===== config.mk =====
export PLATFORM = asap7
export DESIGN_NAME = osc_scan_ctrl
export DESIGN_NICKNAME = d
export VERILOG_FILES = /design/src/rtl/osc_scan_ctrl.sv
export SDC_FILE = /design/constraint.sdc
export NUM_CORES = 1
export LEC_CHECK = 0
export CAP_MARGIN = 20
export CORE_AREA = 1 1 17.2 17.4
export CORNER = WC
export CTS_BUF_LIST = BUFx2_ASAP7_75t_R BUFx4_ASAP7_75t_R BUFx8_ASAP7_75t_R
export DETAILED_ROUTE_END_ITERATION = 7
export DIE_AREA = 0 0 18.2 18.4
export DONT_BUFFER_PORTS = 1
export GPL_ROUTABILITY_DRIVEN = 0
export HOLD_SLACK_MARGIN = 15.0
export PLACE_DENSITY_LB_ADDON = 0.05
export SYNTH_ARGS = -nofsm -noshare
export SYNTH_HDL_FRONTEND = slang
export SYNTH_SLANG_ARGS = --single-unit

===== constraint.sdc =====
# times in ps, capacitances in fF
create_clock -name CLK -period 680 [get_ports CLK]
set_input_delay 68 -clock CLK [delete_from_list [all_inputs] [get_ports CLK]]
set_output_delay 68 -clock CLK [all_outputs]
set_load 1 [all_outputs]

===== src/rtl/osc_scan_ctrl.sv =====
// rtl/osc_scan_ctrl.sv - ring-oscillator bank measurement sequencer and count readout streamer
// Optional capture-stability filter enabled by defining OSC_SCAN_STABLE_EN.
module osc_scan_ctrl #(
    parameter int COUNTER_LENGTH = 128,
    parameter int BANK_SIZE      = 16,
    parameter int ADDRESS_SIZE   = 4,
    parameter int CLEAR_CYCLES   = 4,
    parameter int SETTLE_CYCLES  = 3,
    parameter int WINDOW_WIDTH   = 32
) (
    input  logic                      CLK,
    input  logic                      RESET,
    input  logic                      START,
    input  logic                      ABORT,
    input  logic [WINDOW_WIDTH-1:0]   WINDOW,
    output logic                      BUSY,
    output logic                      DONE,
    output logic                      OSC_RESET,
    output logic                      OSC_EN,
    output logic [ADDRESS_SIZE-1:0]   ADDRESS,
    input  logic [COUNTER_LENGTH-1:0] COUNT,
    output logic [COUNTER_LENGTH-1:0] DATA_OUT,
    output logic [ADDRESS_SIZE-1:0]   DATA_ADDR,
    output logic                      DATA_ERR,
    output logic                      DATA_VALID,
    input  logic                      DATA_READY
);

    typedef enum logic [2:0] {
        S_IDLE,
        S_CLEAR,
        S_RUN,
        S_SETTLE,
        S_CAPTURE,
        S_OUTPUT,
        S_FINISH
    } state_t;

    localparam logic [WINDOW_WIDTH-1:0] ONE_W       = WINDOW_WIDTH'(1);
    localparam logic [WINDOW_WIDTH-1:0] CLEAR_LAST  = WINDOW_WIDTH'(CLEAR_CYCLES - 1);
    localparam logic [WINDOW_WIDTH-1:0] SETTLE_LAST = WINDOW_WIDTH'(SETTLE_CYCLES - 1);
    localparam logic [ADDRESS_SIZE-1:0] LAST_ADDR   = ADDRESS_SIZE'(BANK_SIZE - 1);

    state_t                    state_q, state_d;
    logic [WINDOW_WIDTH-1:0]   cnt_q, cnt_d;
    logic [WINDOW_WIDTH-1:0]   win_len_q, win_len_d;
    logic                      busy_q, busy_d;
    logic                      done_q, done_d;
    logic                      osc_reset_q, osc_reset_d;
    logic                      osc_en_q, osc_en_d;
    logic [ADDRESS_SIZE-1:0]   addr_q, addr_d;
    logic [COUNTER_LENGTH-1:0] data_q, data_d;
    logic [ADDRESS_SIZE-1:0]   daddr_q, daddr_d;
    logic                      valid_q, valid_d;
`ifdef OSC_SCAN_STABLE_EN
    localparam logic [WINDOW_WIDTH-1:0] SAMPLE_LAST = WINDOW_WIDTH'(7);
    logic [COUNTER_LENGTH-1:0] smp_q, smp_d;
    logic                      derr_q, derr_d;
`endif

    always_comb begin
        state_d     = state_q;
        cnt_d       = cnt_q + ONE_W;
        win_len_d   = win_len_q;
        busy_d      = busy_q;
        done_d      = 1'b0;
        osc_reset_d = osc_reset_q;
        osc_en_d    = osc_en_q;
        addr_d      = addr_q;
        data_d      = data_q;
        daddr_d     = daddr_q;
        valid_d     = valid_q;
`ifdef OSC_SCAN_STABLE_EN
        smp_d       = smp_q;
        derr_d      = derr_q;
`endif
        case (state_q)
            S_IDLE: begin
                cnt_d       = '0;
                busy_d      = 1'b0;
                osc_reset_d = 1'b1;
                osc_en_d    = 1'b0;
                addr_d      = '0;
                valid_d     = 1'b0;
                if (START) begin
                    win_len_d = (WINDOW == '0) ? ONE_W : WINDOW;
                    busy_d    = 1'b1;
                    state_d   = S_CLEAR;
                end
            end
            S_CLEAR: begin
                if (cnt_q == CLEAR_LAST) begin
                    cnt_d       = '0;
                    osc_reset_d = 1'b0;
                    osc_en_d    = 1'b1;
                    state_d     = S_RUN;
                end
            end
            S_RUN: begin
                if (cnt_q == win_len_q - ONE_W) begin
                    cnt_d    = '0;
                    osc_en_d = 1'b0;
                    state_d  = S_SETTLE;
                end
            end
            S_SETTLE: begin
                if (cnt_q == SETTLE_LAST) begin
                    cnt_d   = '0;
                    state_d = S_CAPTURE;
                end
            end
            S_CAPTURE: begin
`ifdef OSC_SCAN_STABLE_EN
                // Accept a count only once two consecutive samples agree; give up after 8.
                smp_d = COUNT;
                if (cnt_q != '0 && COUNT == smp_q) begin
                    data_d  = COUNT;
                    daddr_d = addr_q;
                    derr_d  = 1'b0;
                    valid_d = 1'b1;
                    cnt_d   = '0;
                    state_d = S_OUTPUT;
                end else if (cnt_q == SAMPLE_LAST) begin
                    data_d  = COUNT;
                    daddr_d = addr_q;
                    derr_d  = 1'b1;
                    valid_d = 1'b1;
                    cnt_d   = '0;
                    state_d = S_OUTPUT;
                end
`else
                data_d  = COUNT;
                daddr_d = addr_q;
                valid_d = 1'b1;
                cnt_d   = '0;
                state_d = S_OUTPUT;
`endif
            end
            S_OUTPUT: begin
                cnt_d = '0;
                if (valid_q && DATA_READY) begin
                    valid_d = 1'b0;
                    if (addr_q == LAST_ADDR) begin
                        done_d  = 1'b1;
                        state_d = S_FINISH;
                    end else begin
                        addr_d  = addr_q + 1'b1;
                        state_d = S_SETTLE;
                    end
                end
            end
            S_FINISH: begin
                cnt_d       = '0;
                busy_d      = 1'b0;
                osc_reset_d = 1'b1;
                addr_d      = '0;
                state_d     = S_IDLE;
            end
            default: begin
                cnt_d   = '0;
                state_d = S_IDLE;
            end
        endcase

        // Abort overrides everything, including a handshake completing this cycle.
        if (ABORT && state_q != S_IDLE) begin
            state_d     = S_IDLE;
            cnt_d       = '0;
            busy_d      = 1'b0;
            done_d      = 1'b0;
            osc_reset_d = 1'b1;
            osc_en_d    = 1'b0;
            addr_d      = '0;
            valid_d     = 1'b0;
        end
    end

    always_ff @(posedge CLK) begin
        if (!RESET) begin
            state_q     <= S_IDLE;
            cnt_q       <= '0;
            win_len_q   <= ONE_W;
            busy_q      <= 1'b0;
            done_q      <= 1'b0;
            osc_reset_q <= 1'b1;
            osc_en_q    <= 1'b0;
            addr_q      <= '0;
            data_q      <= '0;
            daddr_q     <= '0;
            valid_q     <= 1'b0;
`ifdef OSC_SCAN_STABLE_EN
            smp_q       <= '0;
            derr_q      <= 1'b0;
`endif
        end else begin
            state_q     <= state_d;
            cnt_q       <= cnt_d;
            win_len_q   <= win_len_d;
            busy_q      <= busy_d;
            done_q      <= done_d;
            osc_reset_q <= osc_reset_d;
            osc_en_q    <= osc_en_d;
            addr_q      <= addr_d;
            data_q      <= data_d;
            daddr_q     <= daddr_d;
            valid_q     <= valid_d;
`ifdef OSC_SCAN_STABLE_EN
            smp_q       <= smp_d;
            derr_q      <= derr_d;
`endif
        end
    end

    assign BUSY       = busy_q;
    assign DONE       = done_q;
    assign OSC_RESET  = osc_reset_q;
    assign OSC_EN     = osc_en_q;
    assign ADDRESS    = addr_q;
    assign DATA_OUT   = data_q;
    assign DATA_ADDR  = daddr_q;
    assign DATA_VALID = valid_q;
`ifdef OSC_SCAN_STABLE_EN
    assign DATA_ERR   = derr_q;
`else
    assign DATA_ERR   = 1'b0;
`endif

endmodule


==> results.json, run 1 <==
{
  "p_int_mw": 0.535,
  "synth_top_area_share_pct": 39.7,
  "power_density_nw_per_um2": 4120,
  "syn_avg_cell_area_um2": 0.122,
  "worst-path-buf-inv": 3,
  "fp.dieArea_um2": 335,
  "setup_slack_ps": -3.23,
  "yosys_warnings": 1,
  "p_sw_mw": 0.213,
  "wl_m2_um": 1260,
  "timing.final.crit_share_pct": 100,
  "grt_overflow_total": 0,
  "cts_max_level": 1,
  "drt_pass1_iterations": 4,
  "numPortBuffers": 0,
  "yosysUniqueCellTypes": 31,
  "finClkSkew_ps": 13.5,
  "status": "complete, but fails checks",
  "synth_top_area_cell": "DFFHQNx1",
  "setup_viol": 1,
  "rows": 60,
  "wl_m3_um": 1720,
  "cts_tree": "built",
  "die_h_um": 18.4,
  "n_antenna_cell": 0,
  "cpLargestDelayFamily": "simple AND/OR/NAND/NOR gates",
  "max_freq_ghz": 1.46,
  "synth-seq-area-share_pct": 39.7,
  "root_buffer": "BUFx4",
  "cts_buffers": 26,
  "gr-usage-all-layers_pct": 11.5,
  "combPwrFrac_pct": 26.5,
  "syn_inst": 1255,
  "cp-end-kind": "register",
  "floorplan.initialDensity_pct": 58.5,
  "hold_viol_final": 0,
  "grt_pass1_vias": 10154,
  "final_cells": 1655,
  "vias": 12121,
  "cp_slowest_stage_delay_ps": 84,
  "top_level_ports": 307,
  "cp_slowest_cell": "DFFHQNx1",
  "nets": 1682,
  "synth_seq_cells": 208,
  "dp.cells": 1185,
  "crit_type": "register to register",
  "min_period_ps": 683,
  "finalWirelength_um": 3680,
  "clock-sinks": 208,
  "wl_m4_um": 485,
  "fill_cells": 1257,
  "core_um2": 262,
  "syn_nets": 1420,
  "maxSlewHeadroom_pct": 11.7,
  "swShare_pct": 28.4,
  "power_leakage_nw": 2490,
  "die_w_um": 18.2,
  "violations": "negative setup slack",
  "hp-class": "primary input to register",
  "crit_fanout": 16,
  "rsz0062_at_grt": "yes",
  "drv_cap": 0,
  "syn-cell-area_um2": 153,
  "grt_max_degree": 166,
  "clkTransAtPathRegs_ps": 25,
  "ant_nets": 0,
  "drv_slew": 0,
  "worstPathArrival_ps": 812,
  "ir_drop_v": 0.00277,
  "drive_above_1_share_pct": 51.7,
  "grt_pass1_wl_um": 5140,
  "cp_data_required_time_ps": 809,
  "drt_iter0_markers": 523,
  "seqPwrFrac_pct": 42.2,
  "synthTopCellsByArea": "DFFHQNx1 (40%), OA211x2 (13%), BUFx2 (12%), OR3x1 (8.8%), INVx1 (4.6%)",
  "drc_errors": 0,
  "hpwl_um": 2210,
  "clkLatencyLatePin_ps": 145,
  "post_drt_wl_per_cell_um": 2.22,
  "crit_path_start_kind": "register",
  "vias_per_cell": 7.32,
  "syn_to_final_growth_pct": 19.0,
  "clock_path_buffers": 3,
  "path_cells": "AND4x2 > BUFx6f > AND4x2 > AND5x1 > OA21x2 > OA211x2 > AND4x1 > OR3x1 > AOI211x1 > BUFx3 > BUFx12f > OA211x2",
  "worst_pin_slew_ps": 283,
  "timing.hold.ws_ps": 21.2,
  "clock_power_share_pct": 31.3
}
## worst paths after layout
check               startpoint       endpoint  slack (ps)  depth (start not counted)
hold / removal      COUNT[127]  DATA_OUT[127]          21                          4
setup reg to reg  win_len_q[2]      cnt_q[22]          -3                         12
setup / recovery  win_len_q[2]      cnt_q[22]          -3                         12
hold reg to reg         OSC_EN         OSC_EN         105                          2
## power by group through the flow
stage | Combinational, mW | Clock (mW) | Sequential [mW]
floorplan | 0.149 | 0 | 0.327
global placement | 0.156 | 0 | 0.326
detailed placement | 0.155 | 0 | 0.326
CTS | 0.179 | 0.236 | 0.316
global route | 0.207 | 0.246 | 0.317
finish | 0.199 | 0.235 | 0.317
## timing repair
item | in CTS | in global routing
endpoints found under the hold margin | 176 | 108
setup endpoints to repair | 0 | 25
hold buffers | 248 | 157
setup buffers | 0 | 16
## registers in the layout, indices dropped and copies added, names as in the netlist
register	flops
DATA_OUT	128
OSC_RESET	1
DATA_ADDR	4
state_q	3
cnt_q	32
OSC_EN	1
ADDRESS	4
DONE	1
DATA_VALID	1
win_len_q	32
BUSY	1
## tightest hold or removal path, delay by kind of cell
family,cells,cell delay [ps]
buffers and inverters,2,42
AOI/OAI and AO/OA,1,32
and+or+nand+nor,1,20
## cell usage after synthesis
cell / count
AND2x2: 18
AND3x1: 51
AND4x1: 26
AND5x1: 17
AO211x2: 1
AO21x1: 15
AO22x1: 1
AO32x1: 1
AOI211x1: 5
AOI21x1: 9
AOI22x1: 1
BUFx2: 242
BUFx3: 1
DFFHQNx1: 208
INVx1: 160
NAND2x1: 64
NAND3x1: 1
NOR2x1: 5
NOR3x1: 4
OA211x2: 171
OA21x2: 10
OA222x2: 1
OAI21x1: 9
OAI22x1: 1
OR2x2: 17
OR3x1: 154
OR4x1: 11
OR5x1: 7
TIELOx1: 1
XNOR2x2: 20
XOR2x2: 23
## stage by stage
step	setup WS (ps)	util, %	power [mW]	TNS, ps	instance area [um^2]
after floorplan	-72.2	-	0.476	-222	153
after global placement	30.1	54.7	0.482	0	143
after detailed placement	23.6	54.7	0.481	0	143
after CTS	12.0	64.2	0.731	0	168
after global routing	-15.5	69.6	0.770	-377	182
final	-3.23	69.6	0.750	-3.23	182
## placed cells by master, fill, tap and decap left out, types with 2 or more instances in the layout
| cell | instances |
|---|---|
| DFFHQNx1 | 207 |
| BUFx8 | 31 |
| OR4x1 | 11 |
| BUFx12f | 2 |
| AND4x2 | 3 |
| AND4x1 | 23 |
| XNOR2x2 | 20 |
| XOR2x2 | 23 |
| AOI21x1 | 9 |
| OAI21x1 | 9 |
| OA21x2 | 10 |
| AND3x1 | 49 |
| AND5x2 | 3 |
| AND5x1 | 14 |
| AND3x2 | 2 |
| NAND2x1 | 64 |
| BUFx6f | 10 |
| NOR3x1 | 4 |
| INVx2 | 2 |
| INVx1 | 160 |
| NOR2x1 | 5 |
| AOI211x1 | 5 |
| BUFx3 | 8 |
| BUFx4 | 3 |
| BUFx2 | 464 |
| OR5x1 | 7 |
| AO21x1 | 15 |
| OA211x2 | 171 |
| OR2x2 | 17 |
| OR3x1 | 154 |
| AND2x2 | 18 |
## cell type report
| type | instances | area [um^2] | area share [%] |
|---|---|---|---|
| Clock buffer | 42 | 6.21 | 3.41 |
| Clock inverter | 4 | 0.306 | 0.168 |
| Inverter | 160 | 7.00 | 3.85 |
| Multi-Input combinational cell | 643 | 68.1 | 37.4 |
| Sequential cell | 208 | 60.7 | 33.3 |
| Tap cell | 120 | 3.50 | 1.92 |
| Tie cell | 1 | 0.0437 | 0.0240 |
| Timing Repair Buffer | 477 | 36.1 | 19.9 |
## kinds of logic after synthesis
logic type             share of synthesized area [%]
buffers and inverters                           16.2
AND/OR/NAND/NOR                                 22.5
AO/OA/AOI/OAI                                   17.1
flip-flops                                      39.7
XOR/XNOR                                        4.51
other                                         0.0286
## routing by layer
metal | track usage, % | vias up | part of all wire, %
M2 | 26.6 | 6267 | 34
M5 | 3.72 | 0 | 5.9
M1 | - | 4666 | -
M6 | 0 | 0 | 0
M7 | 0 | - | 0
M3 | 22.1 | 971 | 47
M4 | 4.22 | 217 | 13
(Power assumes the default switching activity.)
==> run 2: changes to the inputs <==
--- a/config.mk
+++ b/config.mk
@@ -14,7 +14,7 @@
 export DONT_BUFFER_PORTS = 1
 export GPL_ROUTABILITY_DRIVEN = 0
 export HOLD_SLACK_MARGIN = 15.0
-export PLACE_DENSITY_LB_ADDON = 0.05
+export PLACE_DENSITY = 0.8
 export SYNTH_ARGS = -nofsm -noshare
 export SYNTH_HDL_FRONTEND = slang
 export SYNTH_SLANG_ARGS = --single-unit
==> run 2 against run 1 <==
Effect of this change: the run now ends clean; routed wire length is 5.9% higher; clock power grew 4%; sequential share of layout area up 0.52 points; hold slack improved by 0.30 ps; worst setup slack gained 14 ps; combinational power shrank 2%; via count is 2.0% higher; clock-buffer cell count grew 1; core utilization down 1.1 points; sequential power about the same; critical path depth unchanged; largest power group unchanged; sequential cell count stayed put.
==> results.json, run 2 (synthesis gave the netlist of run 1 again) <==
{
  "dpl_cell_area_um2": 143,
  "crit_type": "register to register",
  "final_cell_area_um2": 179,
  "grt_pass1_vias": 10370,
  "fp.dieArea_um2": 335,
  "clkLatencyLatePin_ps": 145,
  "rows": 60,
  "drc_errors": 0,
  "layout_commonest_cell": "BUFx2",
  "finClkSkew_ps": 14.6,
  "drt_iter0_markers": 542,
  "clkTransAtPathRegs_ps": 24,
  "vias": 12363,
  "die_w_um": 18.2,
  "hpwl_um": 2180,
  "crit_fanout": 8,
  "cts_max_level": 1,
  "gr-usage-all-layers_pct": 11.7,
  "hp-class": "primary input to register",
  "maxSlewHeadroom_pct": 15.2,
  "cp-end-kind": "register",
  "drv_slew": 0,
  "numPortBuffers": 0,
  "power_leakage_nw": 2410,
  "root_buffer": "BUFx4",
  "final_cells": 1619,
  "setup_viol": 0,
  "grt_pass1_wl_um": 5220,
  "die_h_um": 18.4,
  "dp.cells": 1180,
  "nets": 1644,
  "floorplan.initialDensity_pct": 58.5,
  "crit_path_start_kind": "register",
  "finalWirelength_um": 3890,
  "hold_viol_final": 0,
  "timing.final.crit_share_pct": 98.4,
  "largest_reg_flops": 128,
  "power_density_nw_per_um2": 4220,
  "post_drt_wl_per_cell_um": 2.40,
  "status": "finished clean",
  "ir_drop_v": 0.00402,
  "max_freq_ghz": 1.50,
  "worst_pin_slew_ps": 271,
  "cts_buffers": 26,
  "min_period_ps": 669,
  "drive_above_1_share_pct": 50.2,
  "top_level_ports": 307,
  "n_antenna_cell": 0,
  "fill_cells": 983,
  "layout_common_cells": "BUFx2 (428), DFFHQNx1 (207), OA211x2 (171)",
  "worstPathArrival_ps": 797,
  "grt_overflow_total": 0,
  "core_um2": 262,
  "vias_per_cell": 7.64,
  "drv_cap": 0,
  "cts_tree": "built",
  "clock_path_buffers": 3,
  "drt_pass1_iterations": 6,
  "cp_data_required_time_ps": 808,
  "ant_nets": 0,
  "syn_to_final_growth_pct": 17.2,
  "clock-sinks": 208,
  "grt_max_degree": 166
}
## run 2: cell count changes in the layout (fill, tap and decap cells not counted), sizes merged
cell,change
CKINVDC,+1
BUF,-37
## run 2: power breakdown
part / internal [mW] / switching [mW]
registers: 0.304 / 0.0125
clock network: 0.142 / 0.103
logic: 0.0934 / 0.0994
## run 2: cell type report
type | count | area, um^2 | area share [%]
Tie cell | 1 | 0.0437 | 0.0244
Clock inverter | 5 | 0.627 | 0.350
Inverter | 160 | 7.00 | 3.91
Clock buffer | 43 | 6.49 | 3.62
Timing Repair Buffer | 439 | 33.1 | 18.5
Tap cell | 120 | 3.50 | 1.95
Sequential cell | 208 | 60.7 | 33.9
Multi-Input combinational cell | 643 | 67.7 | 37.8
## run 2: worst paths after layout
kind           startpoint            to  slack, ps  cells past startpoint
max          win_len_q[9]     cnt_q[22]         11                     12
min             COUNT[54]  DATA_OUT[54]         22                      4
max reg2reg  win_len_q[9]     cnt_q[22]         11                     12
min reg2reg        OSC_EN        OSC_EN        101                      2
## run 2: per-stage QoR
step,worst slack (ps),utilization [%],total power [mW],hold slack [ps],TNS (ps)
floorplan,-72.2,-,0.476,94.5,-222
global placement,26.0,54.5,0.479,77.8,0
detailed placement,20.3,54.5,0.480,76.7,0
CTS,11.8,64.1,0.738,-25.7,0
global route,-3.90,68.5,0.775,15.0,-8.52
finish,11.1,68.5,0.757,21.5,0
## run 2: routing by layer
layer / routed length, um / vias to the layer above / track usage [%]
M6: 0 / 0 / 0
M4: 557 / 247 / 4.30
M2: 1190 / 6391 / 25.9
M3: 1900 / 1131 / 23.0
M7: 0 / - / 0
M1: - / 4592 / -
M5: 250 / 2 / 4.28
## run 2: what timing repair did
action,in CTS,in global routing
endpoints found under the setup margin,0,29
hold buffers,246,135
setup buffers,0,5
endpoints found under the hold margin,176,90
## run 2: critical path, cell delays in order, from the launching register on
cell and delay, ps:
DFFHQNx1 83, BUFx2 43, AND2x2 37, AND5x1 70, AND5x1 67, XNOR2x2 37
AND5x1 59, AND4x1 50, OR3x1 37, AOI211x1 36, BUFx6f 39, BUFx10 36
OA211x2 56
